$ cat src/rtl/my_package.sv
// my_package: shared widths and types for the lane accumulator datapath.
//   my_width       default operand lane width
//   MY_LANES       default operands per beat
//   MY_ACC_EXTRA   default accumulator headroom bits above the lane sum
//   my_acc_state_t state of the accumulate/output stage
package my_package;

  localparam int my_width     = 8;
  localparam int MY_LANES     = 4;
  localparam int MY_ACC_EXTRA = 4;

  typedef enum logic [1:0] {
    ST_EMPTY = 2'd0,
    ST_ACCUM = 2'd1,
    ST_FULL  = 2'd2
  } my_acc_state_t;

endpackage

$ cat src/rtl/my_lane_accumulator_adder_tree.sv
// my_adder_tree: purely combinational unsigned sum of LANES operands.
//   i_data  LANES*WIDTH  packed operands, lane i = i_data[i*WIDTH +: WIDTH]
//   o_sum   SUM_W        exact sum, wide enough that it never truncates
module my_adder_tree #(
  parameter int WIDTH = 8,
  parameter int LANES = 4,
  parameter int SUM_W = WIDTH + $clog2(LANES)
) (
  input  logic [LANES*WIDTH-1:0] i_data,
  output logic [SUM_W-1:0]       o_sum
);

  always_comb begin
    o_sum = '0;
    for (int i = 0; i < LANES; i++) begin
      o_sum = o_sum + SUM_W'(i_data[i*WIDTH +: WIDTH]);
    end
  end

endmodule

$ cat src/rtl/my_lane_accumulator.sv
// my_lane_accumulator: sums LANES unsigned operands per beat, then emits one
// sum per beat (mode 0) or a saturating sum across a packet delimited by
// in_last (mode 1). Valid/ready on both sides.
//   clock, reset      clock; synchronous active-high reset
//   in_valid/in_ready input handshake
//   in_data           LANES*WIDTH packed unsigned operands
//   in_last           last beat of a mode-1 packet
//   in_mode           0 = per-beat sum, 1 = packet accumulate (sampled on first beat)
//   out_valid/out_ready output handshake
//   out_data          OUT_W-bit result
//   out_overflow      result was saturated
module my_lane_accumulator
  import my_package::*;
#(
  parameter int WIDTH     = my_width,
  parameter int LANES     = MY_LANES,
  parameter int ACC_EXTRA = MY_ACC_EXTRA
) (
  input  logic                         clock,
  input  logic                         reset,
  input  logic                         in_valid,
  output logic                         in_ready,
  input  logic [LANES*WIDTH-1:0]       in_data,
  input  logic                         in_last,
  input  logic                         in_mode,
  output logic                         out_valid,
  input  logic                         out_ready,
  output logic [WIDTH+$clog2(LANES)+ACC_EXTRA-1:0] out_data,
  output logic                         out_overflow
);

  localparam int SUM_W = WIDTH + $clog2(LANES);
  localparam int OUT_W = SUM_W + ACC_EXTRA;

  // Returns {overflow, value}; value clamps to all-ones when the true sum
  // does not fit in OUT_W bits.
  function automatic logic [OUT_W:0] sat_add(input logic [OUT_W-1:0] a,
                                             input logic [SUM_W-1:0] b);
    logic [OUT_W:0] total;
    total = {1'b0, a} + (OUT_W+1)'(b);
    if (total[OUT_W]) begin
      return {1'b1, {OUT_W{1'b1}}};
    end
    return total;
  endfunction

  logic [SUM_W-1:0] w_sum_p0;
  logic             w_beat_mode;
  logic             w_beat_last;
  logic             w_in_fire;
  logic             w_s1_accept;
  logic             w_s2_take;
  logic [OUT_W:0]   w_sat_p1;
  logic [OUT_W-1:0] w_sum_ext_p1;

  logic             r_first;
  logic             r_pkt_mode;
  logic             r_vld_p1;
  logic [SUM_W-1:0] r_sum_p1;
  logic             r_last_p1;
  logic             r_mode_p1;

  my_acc_state_t    r_state_p2;
  logic [OUT_W-1:0] r_acc_p2;
  logic             r_ovf_p2;

  // ---- Stage 0: lane adder in front of the S1 register ----
  my_adder_tree #(
    .WIDTH (WIDTH),
    .LANES (LANES),
    .SUM_W (SUM_W)
  ) u_adder_tree (
    .i_data (in_data),
    .o_sum  (w_sum_p0)
  );

  // Mode is latched on the first beat of a packet and held for the rest.
  // Mode-0 beats are always their own packet, so they count as "last".
  assign w_beat_mode = r_first ? in_mode : r_pkt_mode;
  assign w_beat_last = !w_beat_mode || in_last;

  assign w_s2_take   = (r_state_p2 != ST_FULL) || out_ready;
  assign w_s1_accept = !r_vld_p1 || w_s2_take;
  assign w_in_fire   = in_valid && w_s1_accept;
  assign in_ready    = w_s1_accept;

  // ---- Stage 1: registered lane sum, last and mode ----
  always_ff @(posedge clock) begin
    if (reset) begin
      r_vld_p1   <= 1'b0;
      r_first    <= 1'b1;
      r_pkt_mode <= 1'b0;
    end else begin
      if (w_s1_accept) begin
        r_vld_p1 <= in_valid;
      end
      if (w_in_fire) begin
        r_first <= w_beat_last;
        if (r_first) begin
          r_pkt_mode <= in_mode;
        end
      end
    end
  end

  always_ff @(posedge clock) begin
    if (w_in_fire) begin
      r_sum_p1  <= w_sum_p0;
      r_last_p1 <= w_beat_last;
      r_mode_p1 <= w_beat_mode;
    end
  end

  assign w_sum_ext_p1 = OUT_W'(r_sum_p1);
  assign w_sat_p1     = sat_add(r_acc_p2, r_sum_p1);

  // ---- Stage 2: accumulate / hold result until consumed ----
  always_ff @(posedge clock) begin
    if (reset) begin
      r_state_p2 <= ST_EMPTY;
      r_acc_p2   <= '0;
      r_ovf_p2   <= 1'b0;
    end else begin
      case (r_state_p2)
        ST_EMPTY: begin
          if (r_vld_p1) begin
            r_acc_p2   <= w_sum_ext_p1;
            r_ovf_p2   <= 1'b0;
            r_state_p2 <= (!r_mode_p1 || r_last_p1) ? ST_FULL : ST_ACCUM;
          end
        end
        ST_ACCUM: begin
          if (r_vld_p1) begin
            r_acc_p2   <= w_sat_p1[OUT_W-1:0];
            r_ovf_p2   <= r_ovf_p2 | w_sat_p1[OUT_W];
            r_state_p2 <= r_last_p1 ? ST_FULL : ST_ACCUM;
          end
        end
        ST_FULL: begin
          if (out_ready) begin
            // Consume and, if S1 holds a beat, start the next packet now.
            r_ovf_p2 <= 1'b0;
            if (r_vld_p1) begin
              r_acc_p2   <= w_sum_ext_p1;
              r_state_p2 <= (!r_mode_p1 || r_last_p1) ? ST_FULL : ST_ACCUM;
            end else begin
              r_state_p2 <= ST_EMPTY;
            end
          end
        end
        default: begin
          r_state_p2 <= ST_EMPTY;
        end
      endcase
    end
  end

  assign out_valid    = (r_state_p2 == ST_FULL);
  assign out_data     = r_acc_p2;
  assign out_overflow = r_ovf_p2;

endmodule

$ cat config.mk
export PLATFORM = asap7
export DESIGN_NAME = my_lane_accumulator
export DESIGN_NICKNAME = d
export VERILOG_FILES = /design/src/rtl/my_package.sv /design/src/rtl/my_lane_accumulator_adder_tree.sv /design/src/rtl/my_lane_accumulator.sv
export SDC_FILE = /design/constraint.sdc
export NUM_CORES = 1
export LEC_CHECK = 0
export ABC_CLOCK_PERIOD_IN_PS = 770
export BUFFER_PORTS_ARGS = -buffer_cell BUFx2_ASAP7_75t_R
export CAP_MARGIN = 20
export CORE_MARGIN = 1
export CORE_UTILIZATION = 37
export CORNER = TC
export CTS_CLUSTER_SIZE = 40
export DETAILED_ROUTE_END_ITERATION = 8
export HOLD_SLACK_MARGIN = 3.0
export PLACE_DENSITY = 0.55
export SETUP_SLACK_MARGIN = 20.0
export SLEW_MARGIN = 20
export SYNTH_ARGS = -nofsm -noshare
export SYNTH_HDL_FRONTEND = slang
export SYNTH_SLANG_ARGS = --single-unit
$ cat constraint.sdc
# times in ps, capacitances in fF
create_clock -name clock -period 770 [get_ports clock]
set_input_delay 154 -clock clock [delete_from_list [all_inputs] [get_ports clock]]
set_output_delay 154 -clock clock [all_outputs]
set_load 10 [all_outputs]
==> impl_metrics.csv, run 1 <==
group,metric,value,unit
run_status,status,"complete, no violations",
logic_synthesis,synthFlopType,"DFFHQNx1",
sta,report.final.slew_viol_count,0,
hold_path,hold_class,"flip-flop to flip-flop",
global_routing,grt_pass1_vias,2986,
placed_design,place_congestion,0.5422,
setup_path,slowest_delay,80,ps
sta,fin_crit,597.0,ps
flow_run,cap_violations,0,
detailed_routing,viasPerCell,6.504,
setup_path,path_cells,"BUFx2 -> AND2x2 -> MAJx2 -> AO221x1 -> OA211x2 -> MAJx2 -> MAJx2 -> XNOR2x2 -> FAx1 -> AO22x1 -> AO221x1 -> NAND2x1 -> XNOR2x2 -> XNOR2x2 -> OA21x2",
sta,period_share,0.7753,
logic_synthesis,synth_cells,337,
placed_design,post-place-ws,109.6,ps
layout,layout.cells.most_common,"BUFx2",
layout,final_cell_mix,"BUFx2, INVx1, DFFHQNx1",
detailed_routing,routed-wl-m3,382,µm
cts,postCtsSetupBuffers,0,
placed_design,numPortBuffers,54,
detailed_routing,m4_wirelength,56,µm
cts,cts_hold_buf,0,
global_routing,grt_first_pass_wirelength,1.292,mm
cts,clk_pin_slew,38,ps
layout,multi_input_area,29.25,µm²
logic_synthesis,ys_seq_area_frac,0.2232,
floorplanning,dieArea,159.5,µm²
sta,skew,5.380,ps
logic_synthesis,synth_cell_types,35,
layout,syn_to_final_growth,15.70,%
sta,setup_viol,0,
logic_synthesis,yosys_warnings,1,
logic_synthesis,synthTopCellsByArea,"DFFHQNx1, XNOR2x2, FAx1",
setup_path,crit_fanout,4,
detailed_routing,postRouteAntennaNets,0,
sta,layout_setup_ws,173.0,ps
cts,cts_root_buf,"BUFx2",
logic_synthesis,yosysTopAreaCell,"DFFHQNx1",
layout,drive_above_1_share,0.4508,
global_routing,gr-usage-all-layers,0.05980,
logic_synthesis,avgSynthCellArea,0.1240,µm²
sta,fin_tns_setup,0,ps
sta,tightest_slew,152.9,ps
floorplanning,num_io_pins,55,
sta,grt_setup_unrepaired,"no",
power,p_per_area,5753,nW/µm²
power,ir_drop,2426,µV
sta,holdWs,57.24,ps
layout,antennaDiodeCount,0,
setup_path,crit_path_start_kind,"primary input",
layout,fill_cells,637,
detailed_routing,first_iter_violations,74,
logic_synthesis,synth_nets,389,
cts,cts.sinks,32,
setup_path,path_delay_family,"adder cells",
cts,cts_tree,"done",
detailed_routing,drt-wirelength-per-cell,1.655,µm
logic_synthesis,netlist_area,41.80,µm²
setup_path,worstSetupPathType,"primary input to flip-flop",
layout,instances_no_fill,464,
setup_path,reg2reg_slack,385,ps
sta,slew_headroom,0.5223,
setup_path,cp.buffers_inverters,1,
setup_path,cpMaxStageDelayCell,"FAx1",
detailed_routing,vias,3018,
cts,clk_latency,55,ps
floorplanning,row_count,39,
logic_synthesis,async_flop_share,0,
logic_synthesis,synth_top_cell_area_share,0.2232,
floorplanning,die_h,12.63,µm
setup_path,crit_arrival,637,ps
cts,cts_buffers,5,
detailed_routing,wl_m2,306,µm
sta,report.final.hold_viol_count,0,
placed_design,dp.cells,456,
detailed_routing,drcViolationCount,0,
cts,cts_resized,0,
detailed_routing,dr.pass1.iters,3,
power,leakage,37.96,nW
setup_path,crit_required,810,ps
floorplanning,core,111.5,µm²
sta,fmax,1.675,GHz
layout,nets,437,
floorplanning,start_util,0.3751,
placed_design,hpwl,614.6,µm
detailed_routing,wl,768,µm
setup_path,cp-end-kind,"flip-flop",
logic_synthesis,synth-seq-cells,32,
global_routing,grt_max_degree,20,
cts,cts_htree_levels,2,
power,finalPower,0.0002782,W
floorplanning,die_x,12.63,µm
global_routing,grt-ovfl-total,0,
cts,cts.path.max_buffers,2,
layout,seqCellArea,9.331,µm²
-- per-layer routing --
metal	global-route usage	part of all wire	vias up
M7	0	0	-
M6	0	0	0
M4	0.02245	0.073	27
M5	0.01707	0.030	0
M1	-	-	1224
M2	0.1287	0.40	1660
M3	0.1228	0.50	107
-- synth_stat cells, types with 3 or more instances --
| cell | n |
|---|---|
| AND2x2 | 11 |
| AND3x1 | 4 |
| AO21x1 | 18 |
| AO221x1 | 13 |
| AO22x1 | 7 |
| AOI211x1 | 3 |
| AOI21x1 | 7 |
| AOI221x1 | 3 |
| BUFx2 | 10 |
| BUFx3 | 3 |
| DFFHQNx1 | 32 |
| FAx1 | 14 |
| INVx1 | 51 |
| MAJx2 | 13 |
| NAND2x1 | 21 |
| NOR2x1 | 9 |
| OA211x2 | 9 |
| OA21x2 | 24 |
| OAI21x1 | 6 |
| OR2x2 | 12 |
| OR3x1 | 16 |
| XNOR2x2 | 30 |
| XOR2x2 | 6 |
-- flip-flops by register name, summed over array words and instances, names as in the netlist --
name,cells
r_first,1
r_vld_p1,1
r_sum_p1,10
r_last_p1,1
out_data,14
r_state_p2,2
r_pkt_mode,1
r_mode_p1,1
out_overflow,1
-- final timing paths --
| check | startpoint | cells after the start | endpoint |
|---|---|---|---|
| worst max-delay path | in_data[0] | 15 | r_sum_p1[8]$_DFFE_PP_ |
| worst min register to register | r_pkt_mode$_SDFFE_PP0P_ | 1 | r_pkt_mode$_SDFFE_PP0P_ |
| worst max register to register | r_sum_p1[1]$_DFFE_PP_ | 11 | out_data[8]$_SDFFE_PP0P_ |
| worst min-delay path | r_pkt_mode$_SDFFE_PP0P_ | 1 | r_pkt_mode$_SDFFE_PP0P_ |
-- report_power, final --
part / internal, W / total [W] / switching (W)
registers: 0.0000654 / 0.0000855 / 0.0000201
logic: 0.0000811 / 0.000139 / 0.0000580
clock network: 0.0000331 / 0.0000537 / 0.0000205
total: 0.000180 / 0.000278 / 0.0000987
-- logic make-up (layout without fill, tap and decap cells) --
family | count (synthesis) | in the layout | share of synthesized area
xor gates and xnor gates | 36 | 36 | 0.1381
DFF | 32 | 32 | 0.2232
buffers and inverters | 64 | 113 | 0.07708
and+or+nand+nor | 80 | 80 | 0.1720
adders and majority gates | 28 | 28 | 0.1127
AOI/OAI and AO/OA | 97 | 97 | 0.2769
-- metrics by stage --
stage                 util  area [µm²]
CTS                 0.4339       48.36
finish              0.4339       48.36
global placement    0.4219       47.02
floorplan                -       41.80
detailed placement  0.4219       47.02
global route        0.4339       48.36
-- cell type report --
class                      count  area share
clock buffer                   7     0.02563
clock inverter                 1    0.002110
inverter                      51     0.04613
multi-input combinational    241      0.6048
sequential                    32      0.1929
tap                           78     0.04703
timing repair buffer          54     0.08140
Note: power is estimated with default switching activity, not from simulation.
==> run 2, diff against run 1 <==
--- a/config.mk
+++ b/config.mk
@@ -5,7 +5,7 @@
 export SDC_FILE = /design/constraint.sdc
 export NUM_CORES = 1
 export LEC_CHECK = 0
-export ABC_CLOCK_PERIOD_IN_PS = 770
+export ABC_CLOCK_PERIOD_IN_PS = 530
 export BUFFER_PORTS_ARGS = -buffer_cell BUFx2_ASAP7_75t_R
 export CAP_MARGIN = 20
 export CORE_MARGIN = 1
@@ -14,7 +14,7 @@
 export CTS_CLUSTER_SIZE = 40
 export DETAILED_ROUTE_END_ITERATION = 8
 export HOLD_SLACK_MARGIN = 3.0
-export PLACE_DENSITY = 0.55
+export PLACE_DENSITY = 0.57
 export SETUP_SLACK_MARGIN = 20.0
 export SLEW_MARGIN = 20
 export SYNTH_ARGS = -nofsm -noshare
==> constraint.sdc (replaced) <==
# times in ps, capacitances in fF
create_clock -name clock -period 530 [get_ports clock]
set_input_delay 106 -clock clock [delete_from_list [all_inputs] [get_ports clock]]
set_output_delay 106 -clock clock [all_outputs]
set_load 10 [all_outputs]
==> run 2 against run 1 <==
Die area is the same. Critical path depth shrank 1. Routed wire length shrank 0.13%. Clock skew grew 1.0 ps. Cell count grew 4.5%. Largest cell class unchanged.
==> impl_metrics.csv, run 2 (same netlist as run 1, synthesis figures left out) <==
group,metric,value,unit
run_status,status,"complete, no violations",
global_routing,grt_first_pass_wirelength,1.298,mm
sta,holdWs,56.83,ps
sta,setup_viol,0,
layout,syn_to_final_growth,20.16,%
detailed_routing,viasPerCell,6.229,
sta,fin_tns_setup,0,ps
sta,layout_setup_ws,26.99,ps
setup_path,crit_path_start_kind,"primary input",
detailed_routing,vias,3021,
detailed_routing,postRouteAntennaNets,0,
power,leakage,40.28,nW
placed_design,hpwl,619.9,µm
setup_path,worstSetupPathType,"primary input to flip-flop",
hold_path,hold_class,"flip-flop to flip-flop",
setup_path,crit_required,571,ps
flow_run,cap_violations,0,
placed_design,post-place-ws,-61.47,ps
setup_path,crit_fanout,3,
floorplanning,start_util,0.3751,
setup_path,cp-end-kind,"flip-flop",
floorplanning,die_h,12.63,µm
power,p_per_area,7967,nW/µm²
detailed_routing,wl,767,µm
layout,nets,458,
layout,instances_no_fill,485,
cts,cts_root_buf,"BUFx2",
floorplanning,dieArea,159.5,µm²
floorplanning,row_count,39,
floorplanning,num_io_pins,55,
cts,cts.sinks,32,
layout,fin_area,50.23,µm²
sta,report.final.slew_viol_count,0,
global_routing,gr-usage-all-layers,0.06014,
cts,clk_pin_slew,37,ps
sta,report.final.hold_viol_count,0,
global_routing,grt_pass1_vias,2965,
floorplanning,die_x,12.63,µm
global_routing,grt-ovfl-total,0,
layout,largest_reg_flops,14,
placed_design,dpl_cell_area,48.71,µm²
layout,final_cell_mix,"BUFx2, INVx1, DFFHQNx1",
sta,skew,6.419,ps
detailed_routing,drt-wirelength-per-cell,1.581,µm
detailed_routing,dr.pass1.iters,3,
placed_design,numPortBuffers,54,
detailed_routing,first_iter_violations,103,
power,ir_drop,2642,µV
cts,clk_latency,55,ps
sta,period_share,0.9491,
cts,cts_buffers,5,
cts,cts.path.max_buffers,2,
sta,fmax,1.988,GHz
detailed_routing,drcViolationCount,0,
floorplanning,core,111.5,µm²
setup_path,crit_arrival,544,ps
sta,slew_headroom,0.5363,
placed_design,place_congestion,0.5328,
sta,grt_setup_unrepaired,"yes",
layout,drive_above_1_share,0.4791,
layout,antennaDiodeCount,0,
placed_design,dp.cells,474,
layout,layout.cells.most_common,"BUFx2",
global_routing,grt_max_degree,20,
cts,cts_tree,"done",
sta,fin_crit,503.0,ps
cts,cts_htree_levels,2,
sta,tightest_slew,148.4,ps
## run 2: final timing paths
kind                        startpoint                         to  slack [ps]  cells past startpoint
max reg2reg      r_sum_p1[1]$_DFFE_PP_  out_data[10]$_SDFFE_PP0P_         147                     11
min          out_overflow$_SDFFE_PP0P_  out_overflow$_SDFFE_PP0P_          57                      1
min reg2reg  out_overflow$_SDFFE_PP0P_  out_overflow$_SDFFE_PP0P_          57                      1
max                         in_data[8]      r_sum_p1[8]$_DFFE_PP_          27                     14
## run 2: final cells by class
class | count | area [µm²]
clock buffers | 6 | 0.8019
flip-flops and latches | 32 | 9.331
clock inverters | 2 | 0.1895
well taps | 78 | 2.274
fillers | 605 | 61.22
inverters | 51 | 2.231
repair buffers | 75 | 6.094
multi-input cells | 241 | 29.31
## run 2: critical path, stage by stage
cell and delay (ps):
BUFx12f 13, AND2x4 19, FAx1 29, XNOR2x2 44
XNOR2x2 29, FAx1 57, FAx1 48, FAx1 32
MAJx2 36, AO221x1 30, NAND2x1 15, XNOR2x2 36
XNOR2x2 28, OA21x2 20
## run 2: stage by stage
step	utilization	power, W
after floorplan	-	0.0003082
after global routing	0.4507	0.0004150
after detailed placement	0.4371	0.0003412
after CTS	0.4499	0.0004016
final	0.4507	0.0004002
after global placement	0.4371	0.0003396
## run 2: where the power goes
part,leakage [nW],total [W],internal [W],switching [W]
Clock,1.29,0.0000597,0.0000304,0.0000293
Sequential,7.18,0.000124,0.0000949,0.0000286
Combinational,31.8,0.000217,0.000129,0.0000875
## run 2: layer usage
layer / routed length (µm) / up-vias / global-route usage
M2: 304 / 1607 / 0.1297
M3: 384 / 124 / 0.1252
M5: 17 / 0 / 0.01351
M7: 0 / - / 0
M1: - / 1265 / -
M4: 62 / 25 / 0.02343
M6: 0 / 0 / 0
## run 2: repair_timing
| action | in CTS | in global routing |
|---|---|---|
| setup buffers | 2 | 1 |
| setup endpoints to repair | 2 | 3 |
| pin swaps | 12 | 4 |
| hold buffers | 0 | 0 |
| resized for setup | 7 | 0 |
==> run 3, diff against run 2 <==
--- a/config.mk
+++ b/config.mk
@@ -9,12 +9,12 @@
 export BUFFER_PORTS_ARGS = -buffer_cell BUFx2_ASAP7_75t_R
 export CAP_MARGIN = 20
 export CORE_MARGIN = 1
-export CORE_UTILIZATION = 37
+export CORE_UTILIZATION = 52
 export CORNER = TC
 export CTS_CLUSTER_SIZE = 40
 export DETAILED_ROUTE_END_ITERATION = 8
 export HOLD_SLACK_MARGIN = 3.0
-export PLACE_DENSITY = 0.57
+export PLACE_DENSITY = 0.76
 export SETUP_SLACK_MARGIN = 20.0
 export SLEW_MARGIN = 20
 export SYNTH_ARGS = -nofsm -noshare
==> run 3 against run 2 <==
Utilization grew 20 points. Largest cell class unchanged. Power grew 1.2%. Combinational power is essentially flat. Via count grew 3.5%. Global-route usage grew 1.8 points. Critical endpoint unchanged. Non-clock buffer count is the same.
==> impl_metrics.csv, run 3 (same netlist as run 1, synthesis figures left out) <==
group,metric,value,unit
global_routing,grt_first_pass_wirelength,1.272,mm
detailed_routing,drt-wirelength-per-cell,1.582,µm
setup_path,crit_path_end,"r_sum_p1[8]$_DFFE_PP_",
global_routing,grt_pass1_vias,2991,
floorplanning,dieArea,120.2,µm²
cts,cts_tree,"done",
detailed_routing,first_iter_violations,94,
power,finalPower,0.0004051,W
sta,period_share,0.9520,
cts,cts_hold_buf,0,
layout,nets,458,
layout,layout.cells.most_common,"BUFx2",
detailed_routing,routed-wl-m3,376,µm
layout,final_cell_mix,"BUFx2, INVx1, DFFHQNx1",
placed_design,place_congestion,0.5522,
flow_run,cap_violations,0,
setup_path,crit_required,568,ps
layout,syn_to_final_growth,19.25,%
setup_path,crit_path_start_kind,"primary input",
setup_path,cp_num_cells,14,
sta,grt_setup_unrepaired,"yes",
layout,fin_area,49.85,µm²
placed_design,dpl_cell_area,48.25,µm²
setup_path,worstSetupPathType,"primary input to flip-flop",
setup_path,crit_fanout,2,
floorplanning,num_io_pins,55,
layout,fill_cells,447,
cts,clk_latency,53,ps
placed_design,post-place-ws,-59.95,ps
sta,skew,4.696,ps
setup_path,r2r-end,"out_data[10]$_SDFFE_PP0P_",
sta,report.final.hold_viol_count,0,
setup_path,reg2reg_slack,145,ps
global_routing,grt-ovfl-total,0,
setup_path,path_delay_family,"adder cells",
layout,drive_above_1_share,0.4791,
setup_path,r2r_cells,11,
setup_path,cpMaxStageDelayCell,"FAx1",
power,leakage,40.33,nW
hold_path,hold_class,"flip-flop to flip-flop",
cts,clk_pin_slew,33,ps
cts,cts_root_buf,"BUFx2",
global_routing,gr-usage-all-layers,0.07767,
setup_path,crit_arrival,543,ps
global_routing,grt_max_degree,20,
sta,tightest_slew,145.2,ps
sta,fin_crit,504.5,ps
sta,slew_headroom,0.5464,
power,ir_drop,2304,µV
placed_design,dp.cells,460,
placed_design,numPortBuffers,54,
setup_path,cp.buffers_inverters,1,
run_status,status,"complete, no violations",
floorplanning,start_util,0.5430,
floorplanning,die_x,10.97,µm
setup_path,worstSetupStartpoint,"in_data[8]",
cts,cts.path.max_buffers,2,
detailed_routing,viasPerCell,6.641,
sta,report.final.slew_viol_count,0,
floorplanning,core,76.98,µm²
sta,fmax,1.982,GHz
cts,cts.sinks,32,
layout,instances_no_fill,471,
detailed_routing,vias,3128,
placed_design,hpwl,610.9,µm
layout,antennaDiodeCount,0,
cts,cts_htree_levels,2,
setup_path,cp-end-kind,"flip-flop",
cts,cts_buffers,5,
setup_path,slowest_delay,57,ps
detailed_routing,wl_m2,282,µm
floorplanning,row_count,32,
setup_path,r2r_start,"r_sum_p1[1]$_DFFE_PP_",
floorplanning,die_h,10.97,µm
detailed_routing,wl,745,µm
detailed_routing,drcViolationCount,0,
sta,layout_setup_ws,25.46,ps
detailed_routing,postRouteAntennaNets,0,
layout,largest_reg_flops,14,
sta,setup_viol,0,
detailed_routing,m4_wirelength,63,µm
power,p_per_area,8126,nW/µm²
setup_path,path_cells,"BUFx12f -> AND2x4 -> FAx1 -> XNOR2x2 -> XNOR2x2 -> FAx1 -> FAx1 -> FAx1 -> MAJx2 -> AO221x1 -> NAND2x1 -> XNOR2x2 -> XNOR2x2 -> OA21x2",
sta,holdWs,56.99,ps
detailed_routing,dr.pass1.iters,4,
==> run 3: cell count changes in the layout (fill, tap and decap cells not counted), sizes merged <==
cell,previous run,this run
INV,53,52
BUF,81,82
==> run 3: layer usage <==
metal | up-vias | track usage
M1 | 1265 | -
M2 | 1683 | 0.1632
M7 | - | 0
M6 | 0 | 0
M3 | 149 | 0.1611
M5 | 2 | 0.02174
M4 | 29 | 0.03024
==> run 3: how the worst min path moves through the flow <==
| stage | start | endpoint | depth (start not counted) |
|---|---|---|---|
| 2_1_floorplan | out_overflow$_SDFFE_PP0P_ | out_overflow$_SDFFE_PP0P_ | 1 |
| 3_3_place_gp | out_overflow$_SDFFE_PP0P_ | out_overflow$_SDFFE_PP0P_ | 1 |
| 3_5_place_dp | r_pkt_mode$_SDFFE_PP0P_ | r_pkt_mode$_SDFFE_PP0P_ | 1 |
| 4_1_cts | out_overflow$_SDFFE_PP0P_ | out_overflow$_SDFFE_PP0P_ | 1 |
| 5_1_grt | out_overflow$_SDFFE_PP0P_ | out_overflow$_SDFFE_PP0P_ | 1 |
| 6_report | out_overflow$_SDFFE_PP0P_ | out_overflow$_SDFFE_PP0P_ | 1 |
==> run 3: area by class of cell <==
cell class              instances  area (µm²)  share of cell area
clock inverters                 1     0.07290            0.001462
clock buffers                   7       1.006             0.02018
repair buffers                 75       6.036              0.1211
flip-flops and latches         32       9.331              0.1872
multi-input cells             241       29.31              0.5879
inverters                      51       2.231             0.04475
well taps                      64       1.866             0.03744
==> run 3: where the power goes <==
part	switching (W)	internal (W)	total, W
Combinational	0.0000881	0.000129	0.000218
Clock	0.0000267	0.0000369	0.0000636
Sequential	0.0000289	0.0000950	0.000124
Total	0.000144	0.000261	0.000405
==> run 3: repair_timing <==
item                       4_1_cts  5_1_grt
setup buffers                    1        2
hold endpoints to repair         0        0
resized for setup                7        0
pin swaps                       13        9
setup endpoints to repair        3        1
==> run 3: stage by stage <==
stage            util  setup TNS (ps)
2_1_floorplan       -          -30.66
3_3_place_gp   0.6267          -129.9
3_5_place_dp   0.6267          -161.4
4_1_cts        0.6453               0
5_1_grt        0.6475               0
6_report       0.6475               0
